===== src/rtl/fetch_pc_control_if.sv =====
// Instruction-memory read bus between the fetch stage (master) and imem (slave).
// A request is held (rd_en + addr stable) until the cycle imem_ack_in is high.
interface fetch_pc_control_if #(
    parameter int PC_WIDTH          = 32,
    parameter int INSTRUCTION_WIDTH = 32
);
    logic                         imem_rd_en_out;
    logic [PC_WIDTH-1:0]          imem_addr_out;
    logic                         imem_ack_in;
    logic [INSTRUCTION_WIDTH-1:0] imem_data_in;

    modport master (
        output imem_rd_en_out, imem_addr_out,
        input  imem_ack_in, imem_data_in
    );

    modport slave (
        input  imem_rd_en_out, imem_addr_out,
        output imem_ack_in, imem_data_in
    );
endinterface


===== src/rtl/fetch_pc_control.sv =====
// Fetch-stage PC owner. Issues word reads over the imem bus, delivers
// {instruction, pc, pc+4} to IF/ID, parks one ack in a skid buffer while the
// downstream is stalled, and squashes in-flight fetches on an execute redirect.
// Optional feature macro: UDLX_FETCH_PERF_CNT_EN (redirect and stall counters).
module fetch_pc_control #(
    parameter int                  PC_WIDTH          = 32,
    parameter int                  INSTRUCTION_WIDTH = 32,
    parameter logic [PC_WIDTH-1:0] RESET_PC          = '0,
    parameter int                  PERF_CNT_WIDTH    = 16
) (
    input  logic                         clk,
    input  logic                         rst_n,
    input  logic                         stall_in,
    input  logic                         select_new_pc_in,
    input  logic [PC_WIDTH-1:0]          new_pc_in,
    fetch_pc_control_if.master           imem,
    output logic [INSTRUCTION_WIDTH-1:0] instruction_out,
    output logic                         instruction_valid_out,
    output logic [PC_WIDTH-1:0]          pc_out,
    output logic [PC_WIDTH-1:0]          new_pc_out,
    output logic [PERF_CNT_WIDTH-1:0]    redirect_count_out,
    output logic [PERF_CNT_WIDTH-1:0]    stall_count_out
);
    typedef enum logic [1:0] {BOOT, REQ, HOLD, DRAIN} state_e;

    state_e                         state_q, state_d;
    logic [PC_WIDTH-1:0]            pc_q, pc_d;
    logic                           rd_en_q, rd_en_d;
    logic [INSTRUCTION_WIDTH-1:0]   instr_q, instr_d;
    logic                           valid_q, valid_d;
    logic [PC_WIDTH-1:0]            pc_out_q, pc_out_d;
    logic [PC_WIDTH-1:0]            npc_out_q, npc_out_d;
    logic [INSTRUCTION_WIDTH-1:0]   skid_instr_q, skid_instr_d;
    logic [PC_WIDTH-1:0]            skid_pc_q, skid_pc_d;
    logic [PC_WIDTH-1:0]            skid_npc_q, skid_npc_d;
    logic [PC_WIDTH-1:0]            pc_plus4;
    logic [PC_WIDTH-1:0]            redirect_pc;

    // PC+4 wraps naturally at the top of the address space
    assign pc_plus4    = pc_q + PC_WIDTH'(4);
    // Redirect targets are forced to word alignment
    assign redirect_pc = new_pc_in & ~PC_WIDTH'(3);

    // Next-state: fetch sequencing, skid capture, redirect squash (redirect wins)
    always_comb begin
        state_d      = state_q;
        pc_d         = pc_q;
        instr_d      = instr_q;
        valid_d      = valid_q;
        pc_out_d     = pc_out_q;
        npc_out_d    = npc_out_q;
        skid_instr_d = skid_instr_q;
        skid_pc_d    = skid_pc_q;
        skid_npc_d   = skid_npc_q;
        // Nothing delivered this cycle: drop valid unless downstream is frozen
        if (!stall_in) valid_d = 1'b0;
        case (state_q)
            BOOT: state_d = REQ;  // any ack seen here is stale and ignored
            REQ: begin
                if (imem.imem_ack_in) begin
                    pc_d = pc_plus4;
                    if (!stall_in) begin
                        instr_d   = imem.imem_data_in;
                        pc_out_d  = pc_q;
                        npc_out_d = pc_plus4;
                        valid_d   = 1'b1;
                    end else begin
                        skid_instr_d = imem.imem_data_in;
                        skid_pc_d    = pc_q;
                        skid_npc_d   = pc_plus4;
                        state_d      = HOLD;
                    end
                end
            end
            HOLD: begin
                if (!stall_in) begin
                    instr_d   = skid_instr_q;
                    pc_out_d  = skid_pc_q;
                    npc_out_d = skid_npc_q;
                    valid_d   = 1'b1;
                    state_d   = REQ;
                end
            end
            DRAIN: if (imem.imem_ack_in) state_d = REQ;  // discard the squashed data
            default: state_d = BOOT;
        endcase
        if (select_new_pc_in) begin
            pc_d         = redirect_pc;
            valid_d      = 1'b0;
            skid_instr_d = '0;
            skid_pc_d    = '0;
            skid_npc_d   = '0;
            // Only an unacked request leaves something in flight to drain.
            // A redirect in DRAIN that coincides with the ack has nothing left
            // to wait for, so it goes straight to REQ instead of hanging.
            case (state_q)
                REQ, DRAIN: state_d = imem.imem_ack_in ? REQ : DRAIN;
                default:    state_d = REQ;
            endcase
        end
        rd_en_d = (state_d == REQ);
    end

    // State and output registers
    always_ff @(posedge clk or negedge rst_n) begin
        if (!rst_n) begin
            state_q      <= BOOT;
            pc_q         <= RESET_PC;
            rd_en_q      <= 1'b0;
            instr_q      <= '0;
            valid_q      <= 1'b0;
            pc_out_q     <= '0;
            npc_out_q    <= '0;
            skid_instr_q <= '0;
            skid_pc_q    <= '0;
            skid_npc_q   <= '0;
        end else begin
            state_q      <= state_d;
            pc_q         <= pc_d;
            rd_en_q      <= rd_en_d;
            instr_q      <= instr_d;
            valid_q      <= valid_d;
            pc_out_q     <= pc_out_d;
            npc_out_q    <= npc_out_d;
            skid_instr_q <= skid_instr_d;
            skid_pc_q    <= skid_pc_d;
            skid_npc_q   <= skid_npc_d;
        end
    end

    assign imem.imem_rd_en_out   = rd_en_q;
    assign imem.imem_addr_out    = pc_q;
    assign instruction_out       = instr_q;
    assign instruction_valid_out = valid_q;
    assign pc_out                = pc_out_q;
    assign new_pc_out            = npc_out_q;

`ifdef UDLX_FETCH_PERF_CNT_EN
    logic [PERF_CNT_WIDTH-1:0] redirect_cnt_q, redirect_cnt_d;
    logic [PERF_CNT_WIDTH-1:0] stall_cnt_q, stall_cnt_d;

    // Saturating event counters
    always_comb begin
        redirect_cnt_d = redirect_cnt_q;
        stall_cnt_d    = stall_cnt_q;
        if (select_new_pc_in && (redirect_cnt_q != '1))
            redirect_cnt_d = redirect_cnt_q + PERF_CNT_WIDTH'(1);
        if (stall_in && (stall_cnt_q != '1))
            stall_cnt_d = stall_cnt_q + PERF_CNT_WIDTH'(1);
    end

    // Counter registers
    always_ff @(posedge clk or negedge rst_n) begin
        if (!rst_n) begin
            redirect_cnt_q <= '0;
            stall_cnt_q    <= '0;
        end else begin
            redirect_cnt_q <= redirect_cnt_d;
            stall_cnt_q    <= stall_cnt_d;
        end
    end

    assign redirect_count_out = redirect_cnt_q;
    assign stall_count_out    = stall_cnt_q;
`else
    assign redirect_count_out = '0;
    assign stall_count_out    = '0;
`endif
endmodule


===== src/flat_wrapper.sv =====
// flat-port wrapper written by rule: the top's interface ports become plain ports
module fetch_pc_control_flat 
#(
    parameter int                  PC_WIDTH          = 32,
    parameter int                  INSTRUCTION_WIDTH = 32,
    parameter logic [PC_WIDTH-1:0] RESET_PC          = '0,
    parameter int                  PERF_CNT_WIDTH    = 16
)
  (clk, rst_n, stall_in, select_new_pc_in, new_pc_in, instruction_out, instruction_valid_out, pc_out, new_pc_out, redirect_count_out, stall_count_out, imem_imem_rd_en_out, imem_imem_addr_out, imem_imem_ack_in, imem_imem_data_in);
  fetch_pc_control_if #(.PC_WIDTH(PC_WIDTH), .INSTRUCTION_WIDTH(INSTRUCTION_WIDTH)) imem_i ();
  input  logic clk;
  input  logic rst_n;
  input  logic stall_in;
  input  logic select_new_pc_in;
  input  logic [PC_WIDTH-1:0] new_pc_in;
  output logic [INSTRUCTION_WIDTH-1:0] instruction_out;
  output logic instruction_valid_out;
  output logic [PC_WIDTH-1:0] pc_out;
  output logic [PC_WIDTH-1:0] new_pc_out;
  output logic [PERF_CNT_WIDTH-1:0] redirect_count_out;
  output logic [PERF_CNT_WIDTH-1:0] stall_count_out;
  output wire logic [$bits(imem_i.imem_rd_en_out)-1:0] imem_imem_rd_en_out;
  output wire logic [$bits(imem_i.imem_addr_out)-1:0] imem_imem_addr_out;
  input wire logic [$bits(imem_i.imem_ack_in)-1:0] imem_imem_ack_in;
  input wire logic [$bits(imem_i.imem_data_in)-1:0] imem_imem_data_in;
  assign imem_imem_rd_en_out = imem_i.imem_rd_en_out;
  assign imem_imem_addr_out = imem_i.imem_addr_out;
  assign imem_i.imem_ack_in = imem_imem_ack_in;
  assign imem_i.imem_data_in = imem_imem_data_in;
  fetch_pc_control #(.PC_WIDTH(PC_WIDTH), .INSTRUCTION_WIDTH(INSTRUCTION_WIDTH), .RESET_PC(RESET_PC), .PERF_CNT_WIDTH(PERF_CNT_WIDTH)) u_core (.clk(clk), .rst_n(rst_n), .stall_in(stall_in), .select_new_pc_in(select_new_pc_in), .new_pc_in(new_pc_in), .imem(imem_i), .instruction_out(instruction_out), .instruction_valid_out(instruction_valid_out), .pc_out(pc_out), .new_pc_out(new_pc_out), .redirect_count_out(redirect_count_out), .stall_count_out(stall_count_out));
endmodule

===== config.mk =====
export PLATFORM = ihp-sg13g2
export DESIGN_NAME = fetch_pc_control_flat
export DESIGN_NICKNAME = d
export VERILOG_FILES = /design/src/rtl/fetch_pc_control_if.sv /design/src/rtl/fetch_pc_control.sv /design/src/flat_wrapper.sv
export SDC_FILE = /design/constraint.sdc
export NUM_CORES = 1
export LEC_CHECK = 0
export BUFFER_PORTS_ARGS = -buffer_cell sg13g2_buf_2
export CORE_UTILIZATION = 40
export CTS_CLUSTER_DIAMETER = 120
export DETAILED_ROUTE_END_ITERATION = 10
export PLACE_DENSITY_LB_ADDON = 0.15
export SYNTH_ARGS = -nofsm -noshare
export SYNTH_HDL_FRONTEND = slang
export SYNTH_SLANG_ARGS = --single-unit

===== constraint.sdc =====
create_clock -name clk -period 1.4 [get_ports clk]
set_input_delay 0.14 -clock clk [delete_from_list [all_inputs] [get_ports clk]]
set_output_delay 0.14 -clock clk [all_outputs]
set_load 0.02 [all_outputs]

===== ihp-sg13g2_excerpts/config.mk =====
# Some lines of ihp-sg13g2/config.mk
# The design's config.mk overrides what is set with ?=.
export DONT_USE_CELLS += \
sg13g2_lgcp_1 \
sg13g2_sighold \
sg13g2_slgcp_1 \
sg13g2_dfrbp_2
export MIN_ROUTING_LAYER    ?= Metal2
export MAX_ROUTING_LAYER    ?= Metal5

===== ihp-sg13g2_excerpts/tech.lef =====
# Some lines of ihp-sg13g2/lef/sg13g2_tech.lef
LAYER Metal2
  TYPE ROUTING ;
  DIRECTION VERTICAL ;
  PITCH 0.48 ;
  WIDTH 0.20 ;
END Metal2
LAYER Metal3
  TYPE ROUTING ;
  DIRECTION HORIZONTAL ;
  PITCH 0.42 ;
  WIDTH 0.20 ;
END Metal3
LAYER Metal4
  TYPE ROUTING ;
  DIRECTION VERTICAL ;
  PITCH 0.48 ;
  WIDTH 0.20 ;
END Metal4
LAYER Metal5
  TYPE ROUTING ;
  DIRECTION HORIZONTAL ;
  PITCH 0.42 ;
  WIDTH 0.20 ;
END Metal5
# Some lines of ihp-sg13g2/lef/sg13g2_stdcell.lef
SITE CoreSite
  CLASS CORE ;
  SIZE 0.48 BY 3.78 ;
END CoreSite

===== ihp-sg13g2_excerpts/setRC.tcl =====
# Some lines of ihp-sg13g2/setRC.tcl
# Resistance in kohm and capacitance in pF, per um of wire. Final timing uses extracted values instead.
set_layer_rc -layer Metal2 -resistance 2.53519E-03 -capacitance 1.69121E-04
set_layer_rc -layer Metal3 -resistance 1.54329E-03 -capacitance 1.82832E-04
set_layer_rc -layer Metal4 -resistance 6.31424E-04 -capacitance 1.66454E-04
set_layer_rc -layer Metal5 -resistance 6.84051E-04 -capacitance 8.57431E-05
set_wire_rc -signal -resistance 2.07259E-03 -capacitance 1.73072E-04
set_wire_rc -clock -resistance 2.48603E-03 -capacitance 1.44812E-04

===== ihp-sg13g2_excerpts/cells.lib =====
/* Excerpt of the cell library that the flow read, with its values unchanged. Cells: for some kinds
   of gate, the type with the most instances after synthesis of run 1. It also covers part of the
   worst setup path after synthesis of run 1. Some of that path's arcs have their delay table, in
   full. Further tables are examples, with their first few index points only. Everything else is
   left out. */
/* ihp-sg13g2/lib/sg13g2_stdcell_typ_1p20V_25C.lib */
library (sg13g2_stdcell_typ_1p20V_25C) {
  delay_model : table_lookup;
  capacitive_load_unit (1,pf);
  leakage_power_unit : "1pW";
  time_unit : "1ns";
  voltage_unit : "1V";
  nom_temperature : 25;
  nom_voltage : 1.2;
  operating_conditions (sg13g2_stdcell_typ_1p20V_25C) {
    process : 1;
    temperature : 25;
    voltage : 1.2;
  }
  lu_table_template (TIMING_DELAY_7x7ds1) {
    variable_1 : input_net_transition;
    variable_2 : total_output_net_capacitance;
  }
  power_lut_template (passive_POWER_7x1ds1) {
    variable_1 : input_transition_time;
  }
  cell (sg13g2_a21oi_1) {
    area : 9.072;
    cell_leakage_power : 114.477;
    pin (Y) {
      direction : "output";
      function : "!((A1*A2)+B1)";
    }
    pin (A1) {
      direction : "input";
      capacitance : 0.00301392;
    }
    pin (A2) {
      direction : "input";
      capacitance : 0.00304949;
    }
    pin (B1) {
      direction : "input";
      capacitance : 0.00287829;
    }
  }
  cell (sg13g2_buf_1) {
    area : 7.2576;
    cell_leakage_power : 110.317;
    pin (X) {
      direction : "output";
      function : "A";
    }
    pin (A) {
      direction : "input";
      capacitance : 0.00226339;
    }
  }
  cell (sg13g2_dfrbpq_1) {
    area : 48.9888;
    cell_leakage_power : 510.516;
    pin (Q) {
      direction : "output";
      function : "IQ";
      timing () {
        related_pin : "CLK";
        timing_sense : non_unate;
        timing_type : rising_edge;
        cell_rise (TIMING_DELAY_7x7ds1) {
          index_1 ("0.0186, 0.0966, 0.174, 0.3294, 0.6408, 1.263, 2.5074");
          index_2 ("0.001, 0.0234, 0.039, 0.0648, 0.108, 0.18, 0.3");
          values ( \
            "0.156312, 0.221556, 0.264872, 0.336742, 0.456284, 0.655461, 0.98727", \
            "0.193883, 0.259702, 0.303134, 0.374646, 0.494267, 0.693571, 1.02603", \
            "0.219552, 0.28525, 0.328671, 0.400172, 0.519756, 0.718981, 1.05283", \
            "0.258003, 0.323679, 0.367198, 0.438686, 0.558207, 0.75734, 1.0894", \
            "0.313349, 0.378983, 0.422406, 0.494019, 0.613563, 0.812697, 1.14462", \
            "0.389671, 0.455303, 0.498808, 0.570266, 0.689911, 0.889149, 1.22102", \
            "0.492522, 0.55849, 0.601935, 0.673454, 0.793027, 0.992345, 1.32417" \
          );
        }
      }
    }
    pin (CLK) {
      direction : "input";
      capacitance : 0.00276968;
      internal_power () {
        rise_power (passive_POWER_7x1ds1) {
          index_1 ("0.0186, 0.0966");
          values ( \
            "0.0110468, 0.0106605" \
          );
        }
      }
    }
    pin (D) {
      direction : "input";
      capacitance : 0.00141962;
    }
    pin (RESET_B) {
      direction : "input";
      capacitance : 0.00508666;
    }
    ff (IQ,IQN) {
      clear : "RESET_B'";
      clocked_on : "CLK";
      next_state : "D";
    }
  }
  cell (sg13g2_nand2_1) {
    area : 7.2576;
    cell_leakage_power : 81.2456;
    pin (Y) {
      direction : "output";
      function : "!(A*B)";
    }
    pin (A) {
      direction : "input";
      capacitance : 0.00288593;
    }
    pin (B) {
      direction : "input";
      capacitance : 0.00297812;
    }
  }
  cell (sg13g2_o21ai_1) {
    area : 9.072;
    cell_leakage_power : 126.64;
    pin (Y) {
      direction : "output";
      function : "!((A1+A2)*B1)";
      timing () {
        related_pin : "A2";
        timing_sense : negative_unate;
        timing_type : combinational;
        cell_rise (TIMING_DELAY_7x7ds1) {
          index_1 ("0.0186, 0.0966, 0.174, 0.3294, 0.6408, 1.263, 2.5074");
          index_2 ("0.001, 0.0234, 0.039, 0.0648, 0.108, 0.18, 0.3");
          values ( \
            "0.0584838, 0.216364, 0.323736, 0.501108, 0.797254, 1.29094, 2.11355", \
            "0.0878974, 0.251992, 0.359716, 0.537206, 0.834034, 1.32767, 2.1505", \
            "0.108542, 0.286795, 0.394957, 0.572486, 0.869307, 1.3633, 2.186", \
            "0.138326, 0.351492, 0.466028, 0.646014, 0.942668, 1.43697, 2.25916", \
            "0.182284, 0.454787, 0.590403, 0.787454, 1.09313, 1.58775, 2.4096", \
            "0.246029, 0.602823, 0.773941, 1.01491, 1.36082, 1.8818, 2.7062", \
            "0.341258, 0.812032, 1.03885, 1.34698, 1.78162, 2.39048, 3.28783" \
          );
        }
      }
    }
    pin (A1) {
      direction : "input";
      capacitance : 0.00337155;
    }
    pin (A2) {
      direction : "input";
      capacitance : 0.0033406;
    }
    pin (B1) {
      direction : "input";
      capacitance : 0.00320963;
    }
  }
}

# == Word-level counts from Yosys, hierarchy flattened ==
# Index checks and enable logic that the tools add are counted.
# totals
output_inout_bits,162
ff_bits,228
word_cells,67
in_bits,69
# op_classes
mux,40
n_reduce_logical,9
n_eq_ne,7
add_sub_neg,1
# ops
op,n
$mux W32,24
$pmux W32 S2,3
$add A32 B3 Y32 const B,1
$mux W2,7
$pmux W2 S4,1
$reduce_bool A2 Y1,4
$ne A2 B2 Y1 const B,3
$eq A2 B1 Y1 const B,2
$eq A2 B2 Y1 const B,2
$mux W1,4
$reduce_and A4 Y1,1
$reduce_and A3 Y1,1
$logic_not A2 Y1,1
$pmux W1 S2,1
$reduce_and A2 Y1,1
$reduce_or A2 Y1,1

# == Logic depth before layout (Yosys ltp) ==
# Gate-level depths: netlist of run 1.
# logic_depth
depth_word,5
depth_mapped,9
mapped_depth_nobuf,5

# == Worst setup path after synthesis of run 1 ==
# OpenSTA, ideal clock, no wires.
# synth_path
path_type,register -> register
from,"reg u_core.pc_q[16], in the netlist u_core.imem.imem_addr_out[16]"
to,"reg u_core.pc_q[30], in the netlist u_core.imem.imem_addr_out[30]"
slack_ns,0.041
t_required_ns,1.272
stages_incl_launch_ff,9
setup_ns,0.128
synth_period_minus_slack_ns,1.359
n_path_buf,3
arrival_time_ns,1.230
path_cell_list,dfrbpq_1 > buf_8 > nand4_1 > buf_2 > nor4_2 > buf_8 > nand4_1 > xor2_1 > o21ai_1
# synth_via
elab_chain_len,4
# synth_lines
item,line_no,rtl
"start, declared",fetch_pc_control.sv:27,"logic [PC_WIDTH-1:0] pc_q, pc_d;"
"start signal, assigned",fetch_pc_control.sv:119,pc_q <= pc_d;
$add A32 B3 Y32,fetch_pc_control.sv:40,assign pc_plus4 = pc_q + PC_WIDTH'(4);
$mux W32,fetch_pc_control.sv:60,if (imem.imem_ack_in) begin
$mux W32,fetch_pc_control.sv:57,case (state_q)
$mux W32,fetch_pc_control.sv:87,if (select_new_pc_in) begin
# Every way passes these cells. The select of a mux whose other input is x is not followed.
# A chain may end at the register's enable or synchronous reset.

# == Worst setup path after layout of run 1 ==
# layout_path
from,"reg u_core.pc_q[13], in the netlist u_core.imem.imem_addr_out[13]"
to,"reg u_core.npc_out_q[20], in the netlist u_core.new_pc_out[20]"
# layout_via
elab_chain_len,4
# layout_lines
item,line_no,rtl
$add A32 B3 Y32,fetch_pc_control.sv:40,
$mux W32,fetch_pc_control.sv:62,if (!stall_in) begin
$mux W32,fetch_pc_control.sv:60,
$pmux W32 S2,fetch_pc_control.sv:57,
"end signal, assigned",fetch_pc_control.sv:124,npc_out_q <= npc_out_d;
"end, declared",fetch_pc_control.sv:32,"logic [PC_WIDTH-1:0] npc_out_q, npc_out_d;"
# Every way passes these cells. The select of a mux whose other input is x is not followed.

# == Use of the excerpt's cells after synthesis of run 1 ==
# synth_cells_by_type
cell_type,n,total_area_um2
dfrbpq_1,220,10777.5
nand2_1,189,1371.7
a21oi_1,174,1578.5
buf_1,121,878.2
o21ai_1,88,798.3
other types (26),376,4566.8
all cells,1168,19971.0

# == Cell delays on the worst setup path before layout of run 1 ==
# OpenSTA, ideal clock, no wires.
# synth_launch
path_type,register -> register
launch_clock_arrival_ns,0.0000
# synth_arcs
cell_type,pins,edges,in_slew_ns,fanout,load_cap_pF,arc_delay_ns,t_out_ns
dfrbpq_1,CLK to Q,rise to rise,0.0000,2,0.0287,0.2272,0.2272
buf_8,A to X,rise to rise,0.1244,5,0.0205,0.1103,0.3375
nand4_1,D to Y,rise to fall,0.0287,1,0.0026,0.0989,0.4364
buf_2,A to X,fall to fall,0.0786,6,0.0226,0.1184,0.5547
nor4_2,A to Y,fall to rise,0.0483,4,0.0181,0.2234,0.7782
buf_8,A to X,rise to rise,0.2128,10,0.0296,0.1390,0.9172
nand4_1,C to Y,rise to fall,0.0370,1,0.0050,0.1176,1.0348
xor2_1,B to X,fall to fall,0.1053,1,0.0032,0.1206,1.1554
o21ai_1,A2 to Y,fall to rise,0.0548,1,0.0014,0.0751,1.2305
# synth_capture
arrival_time_ns,1.2305
t_required_ns,1.2717
slack_ns,0.0413

==> reports/metrics.yaml, run 1 <==
setup_path:
  cp.arrival_ns: 1.52
  crit_family: "simple AND/OR/NAND/NOR gates"
  end_kind: "register"
  critical_path.max_stage_delay_ns: 0.23
  path_cells: "nand4_1 -> buf_2 -> nor4_2 -> buf_8 -> buf_1 -> nand3_1 -> xor2_1 -> o21ai_1"
  start_kind: "register"
  cp_slowest_cell: "nor4_2"
  worstSetupPathType: "reg2reg"
  critPathRequiredTime_ns: 1.58
  crit_fanout: 8
  crit_buf_inv: 3
placed_design:
  gp_congestion: 0.519
  io_buffers: 194
  place_worst_setup_slack_ns: 0.0100
  hpwlAfterDp_um: 35600
finish:
  multi_input_area_um2: 7750
  area_delta_synth_final_pct: 24.7
  drive_gt1_share_pct: 21.1
  fillCellCount: 2785
  seq_area_um2: 10800
  num_antenna_cells: 0
  fin_nets: 1614
detailed_routing:
  wl_metal4_um: 698
  wl_per_cell_um: 29.5
  route.detailed.drc: 0
  vias_per_cell: 5.81
  drt_first_pass_iters: 4
  dr.first_iter.drc_count: 327
  wl_metal3_um: 21500
  ant_nets: 0
  wl_um: 45500
  metal2_length_um: 23400
  route.vias.total: 8974
logic_synthesis:
  avgSynthCellArea_um2: 17.1
  ys_types: 31
  synth_top_area_share_pct: 54.0
  ys_seq_elements: 220
  synth_common_cells: "dfrbpq_1 (220), nand2_1 (189), a21oi_1 (174)"
  ys_warn_count: 1
  synth.largest_area_cell: "dfrbpq_1"
  ys_top_cells_by_area: "dfrbpq_1 (54%), a21oi_1 (7.9%), nand2_1 (6.9%)"
  synth.most_common_cell: "dfrbpq_1"
  synth_seq_area_share_pct: 54.0
  synth_cells: 1168
  synthFlopType: "dfrbpq_1"
  syn_area_um2: 20000
global_routing:
  track_usage_pct: 8.74
  grt_pass1_wl_um: 68600
  metal4_usage_pct: 0.136
  top_usage_layer: "Metal2"
  grt_overflow: 0
  grt_max_degree: 9
  use_metal2_pct: 20.3
  metal3_usage_pct: 15.0
  grt_pass1_vias: 9530
  antenna_found_initial: 0
sta:
  setup_viol: 0
  tightest_slew_ns: 0.265
  clock.fmax_mhz: 745
  clock_skew_ns: 0.00801
  tns_ns: 0
  hold_viol: 0
  relSlewSlack_pct: 89.4
  fanout_violations: 0
  period_share_pct: 95.9
  period_needed_ns: 1.34
  slew_violations: 0
  rsz0062_at_grt: "yes"
  timing.final.ws_setup_ns: 0.0573
pwr:
  power.leakage_nw: 1660
  p_clk_share_pct: 27.8
  p_sw_share_pct: 21.2
  power_switching_mw: 3.79
  vdd_drop_max_uv: 11500
  power_frac_comb_pct: 15.6
  p_seq_share_pct: 56.6
  powerDensity_nw_per_um2: 717
  p_int_mw: 14.1
clock_tree:
  clkSinkCount: 220
  cts_tree: "built"
  clk_pin_slew_ns: 0.03
  clk_latency_ns: 0.30
  cts_buffers: 33
  h-tree-depth: 2
  cts-root-buf: "buf_8"
  max-clock-path-buffers: 3
die:
  rows: 58
  well_tap_count: 0
  die_w_um: 258
  dieHeight_um: 258
  die-area_um2: 66800
  core_um2: 48800
  ioPinCount: 231
  start_util_pct: 40.9
job:
  cap_violations: 0
status:
  status: "complete, no violations"
min_path:
  hp-class: "in2reg"
-- through the flow --
stage / area (um2) / instances / util, % / total power, mW / hold WS [ns]
final: 24900 / 1544 / 51.0 / 17.9 / 0.0228
after global routing: 24900 / 1544 / 51.0 / 18.5 / 0.00260
after CTS: 24700 / 1529 / 50.6 / 18.0 / 0.000291
after detailed placement: 22600 / 1455 / 46.4 / 12.9 / 0.271
after global placement: 22600 / 1455 / 46.4 / 12.9 / 0.270
after floorplan: 20200 / 1201 / - / 11.6 / 0.237
-- worst paths after layout --
kind                                          startpoint                             to  slack (ns)  depth (start not counted)
min reg2reg                         u_core.skid_npc_q[1]           u_core.skid_npc_q[1]        0.28                          2
max in group asynchronous                          rst_n     u_core.instruction_out[11]        0.75                          3
min in group asynchronous                          rst_n  u_core.imem.imem_addr_out[26]        0.21                          2
min                                        new_pc_in[30]  u_core.imem.imem_addr_out[30]        0.02                          3
max reg2reg                u_core.imem.imem_addr_out[13]          u_core.new_pc_out[20]        0.06                          8
max                        u_core.imem.imem_addr_out[13]          u_core.new_pc_out[20]        0.06                          8
-- cells in the final DEF (no fill, tap or decap), drive strengths merged, types with 34 or more instances in the layout --
| cell | synthesis | layout |
|---|---|---|
| a21oi | 174 | 174 |
| buf | 155 | 456 |
| dfrbpq | 220 | 220 |
| dlygate4sd3 | 0 | 41 |
| mux2 | 63 | 63 |
| nand2 | 189 | 189 |
| nor2 | 71 | 71 |
| o21ai | 88 | 88 |
| tielo | 1 | 34 |
-- worst min-delay path, cell delays in order --
cell and delay, ns:
buf_2 0.07, nand2_1 0.04, o21ai_1 0.04
-- area by class of cell --
type | count | share of cell area, %
Sequential cell | 220 | 43.3
Multi-Input combinational cell | 778 | 31.1
Timing Repair Buffer | 464 | 18.7
Clock buffer | 33 | 5.58
Tie cell | 34 | 0.991
Inverter | 14 | 0.306
Clock inverter | 1 | 0.0437
-- power groups by stage --
stage / Combinational [mW] / Sequential, mW / Clock [mW]
global route: 3.05 / 10.2 / 5.27
global placement: 2.73 / 10.2 / 0
detailed placement: 2.75 / 10.2 / 0
finish: 2.79 / 10.1 / 4.96
CTS: 2.83 / 10.1 / 5.04
floorplan: 1.07 / 10.5 / 0
-- state kept, by name, indices dropped and copies added (netlist names) --
signal                        flops
u_core.skid_npc_q                31
u_core.skid_instr_q              32
u_core.imem.imem_addr_out        30
u_core.pc_out                    31
u_core.instruction_valid_out      1
u_core.instruction_out           32
u_core.state_q                    2
u_core.skid_pc_q                 30
u_core.imem.imem_rd_en_out        1
u_core.new_pc_out                30
-- cell families after synthesis --
family                    Yosys count  share of synthesized area [%]
other                               1                         0.0363
DFF                               220                           54.0
AOI/OAI and AO/OA                 268                           12.3
and+or+nand+nor                   391                           16.5
xor gates and xnor gates           56                           4.07
buffers and inverters             169                           7.40
muxes                              63                           5.72
-- per-layer routing --
| metal | vias up | part of all wire (%) |
|---|---|---|
| Metal1 | 4784 | - |
| Metal2 | 4110 | 51 |
| Metal3 | 80 | 47 |
| Metal4 | 0 | 1.5 |
| Metal5 | - | 0 |
-- repair_timing --
action,4_1_cts,5_1_grt
hold buffers,40,1
endpoints found under the hold margin,40,1
setup endpoints to repair,0,40
resized for setup,0,17
setup buffers,0,14
No activity file was read; power rests on OpenSTA's default activity.
==> inputs of run 2 (changes only) <==
Clock period 1.4 ns to 1.3 ns, I/O delays scaled along.
==> run 2 against run 1 <==
The flow now finishes with violations (setup timing); worst setup slack worse by 0.074 ns; global-route usage up 0.098 points; design area up 3.1%; largest cell class unchanged; combinational power up 11%; core utilization up 1.6 points; clock skew up 0.0020 ns; non-clock buffer count up 42; clock power up 7.9%.
==> reports/metrics.yaml, run 2 (synthesized netlist as in run 1, its figures left out) <==
status:
  status: "finished, violations left"
  failed_checks: "setup timing"
pwr:
  power_mw: 19.3  # +8.3%
  powerDensity_nw_per_um2: 754  # +5.0%
  vdd_drop_max_uv: 17800  # +54%
  power.leakage_nw: 1620  # -2.0%
die:
  dieHeight_um: 258  # unchanged
  die_w_um: 258  # unchanged
  core_um2: 48800  # unchanged
  ioPinCount: 231  # unchanged
  die-area_um2: 66800  # unchanged
  start_util_pct: 40.9  # unchanged
  well_tap_count: 0  # unchanged
  rows: 58  # unchanged
global_routing:
  track_usage_pct: 8.84  # +0.098 points
  metal3_usage_pct: 15.3  # +0.27 points
  use_metal2_pct: 20.4  # +0.10 points
  grt_pass1_wl_um: 69200  # +0.87%
  grt_overflow: 0  # unchanged
  top_usage_layer: "Metal2"
  metal4_usage_pct: 0.129  # -0.0065 points
  grt_pass1_vias: 9795  # +2.8%
  grt_max_degree: 9  # unchanged
  antenna_found_initial: 0  # unchanged
sta:
  fanout_violations: 0  # unchanged
  hold_viol: 0  # unchanged
  rsz0062_at_grt: "yes"
  timing.final.ws_setup_ns: -0.0171  # -0.0744 ns
  period_share_pct: 101  # +5.4 points
  period_needed_ns: 1.32  # -0.0256 ns
  clock.fmax_mhz: 759  # +1.9%
  tightest_slew_ns: 0.245  # -0.0194 ns
  slew_violations: 0  # unchanged
  setup_viol: 5  # +5
  clock_skew_ns: 0.0100  # +0.00202 ns
  relSlewSlack_pct: 90.2  # +0.77 points
job:
  cap_violations: 0  # unchanged
setup_path:
  critical_path.max_stage_delay_ns: 0.21  # -0.02 ns
  start_kind: "register"
  cp.arrival_ns: 1.50  # -0.02 ns
  path_cells: "nand4_1 -> buf_4 -> nor4_2 -> buf_8 -> buf_1 -> and3_1 -> o21ai_1 -> a21oi_1"
  critPathRequiredTime_ns: 1.48  # -0.10 ns
  cp-startpoint: "u_core.imem.imem_addr_out[16]"
  crit_buf_inv: 3  # unchanged
  crit_fanout: 7  # -1
  end_kind: "register"
  rr_worst_depth: 8  # unchanged
  cp_slowest_cell: "nor4_2"
  r2r-start: "u_core.imem.imem_addr_out[16]"
  path_depth: 8  # unchanged
  worstSetupPathType: "reg2reg"
  crit_family: "simple AND/OR/NAND/NOR gates"
clock_tree:
  cts_tree: "built"
  clk_latency_ns: 0.30  # about the same
  cts_buffers: 33  # unchanged
  h-tree-depth: 2  # unchanged
  cts-root-buf: "buf_8"
  clkSinkCount: 220  # unchanged
  clk_pin_slew_ns: 0.03  # about the same
  max-clock-path-buffers: 3  # unchanged
min_path:
  hp-class: "in2reg"
  min-delay-start: "new_pc_in[7]"
  hold_depth: 3  # unchanged
detailed_routing:
  ant_nets: 0  # unchanged
  vias_per_cell: 5.76  # -0.84%
  wl_um: 45800  # +0.62%
  route.detailed.drc: 0  # unchanged
  wl_per_cell_um: 28.9  # -2.0%
  dr.first_iter.drc_count: 297  # -9.2%
  route.vias.total: 9141  # +1.9%
  drt_first_pass_iters: 4  # unchanged
placed_design:
  io_buffers: 194  # unchanged
  dpl.cell_count: 1482  # +1.9%
  gp_congestion: 0.512  # -1.3%
  hpwlAfterDp_um: 35500  # about the same
finish:
  num_antenna_cells: 0  # unchanged
  final_common_cell: "buf_2"
  fin_nets: 1656  # +2.6%
  multi_input_area_um2: 7810  # +0.77%
  area_delta_synth_final_pct: 28.5
  layout_common_cells: "buf_2 (238), dfrbpq_1 (210), nand2_1 (186), a21oi_1 (171), buf_1 (148)"
  seq_area_um2: 10800  # +0.10%
  finalNonFillerCells: 1586  # +2.7%
  drive_gt1_share_pct: 23.3  # +2.2 points
  fillCellCount: 2739  # -1.7%
[run 2: cell types whose count changed in the layout (fill, tap and decap cells not counted), sizes merged]
| cell | change |
|---|---|
| buf | +26 |
| dlygate4sd3 | +16 |
[run 2: final timing paths]
path                                                 to  slack, ns
max                               u_core.skid_npc_q[24]      -0.02
min                        u_core.imem.imem_addr_out[7]       0.02
max reg2reg                       u_core.skid_npc_q[24]      -0.02
min reg2reg                        u_core.new_pc_out[4]       0.28
max in group asynchronous       u_core.skid_instr_q[27]       0.68
min in group asynchronous          u_core.new_pc_out[7]       0.16
[run 2: area by class of cell]
cell class	count	area share, %
sequential	220	42.1
inverter	14	0.297
clock buffer	33	5.41
multi-input combinational	778	30.4
timing repair buffer	506	20.8
clock inverter	1	0.0424
tie	34	0.961
[run 2: metal layers]
layer / wire length, um / vias up / part of all wire [%]
Metal1: - / 4877 / -
Metal2: 23400 / 4169 / 51
Metal3: 21800 / 95 / 47
Metal4: 625 / 0 / 1.4
Metal5: 0 / - / 0
[run 2: through the flow]
stage               setup slack [ns]  hold WS [ns]  setup TNS, ns  cell area [um2]  utilization [%]
floorplan                   -0.00769         0.227       -0.00769            20200                -
global placement             -0.0700         0.272         -0.419            23000             47.1
detailed placement           -0.0657         0.273         -0.258            23000             47.1
CTS                         -0.00625      0.000761        -0.0122            25400             52.1
global route                  -0.104       0.00422          -2.19            25700             52.6
finish                       -0.0171        0.0215        -0.0405            25700             52.6
[run 2: repair_timing]
action,4_1_cts,5_1_grt
endpoints found under the hold margin,57,0
cloned,0,0
setup buffers,5,8
hold buffers,57,0
pin swaps,5,29
resized for setup,5,38
endpoints found under the setup margin,11,110
[run 2: worst min-delay path: cells and delay by family]
kind / cells / cell delay [ns]
buffers and inverters: 1 / 0.06
AND/OR/NAND/NOR: 1 / 0.04
AO/OA/AOI/OAI: 1 / 0.05
[run 2: power breakdown]
group	internal [mW]	switching, mW
registers	10.5	0.392
logic	1.34	1.76
clock network	3.40	1.95
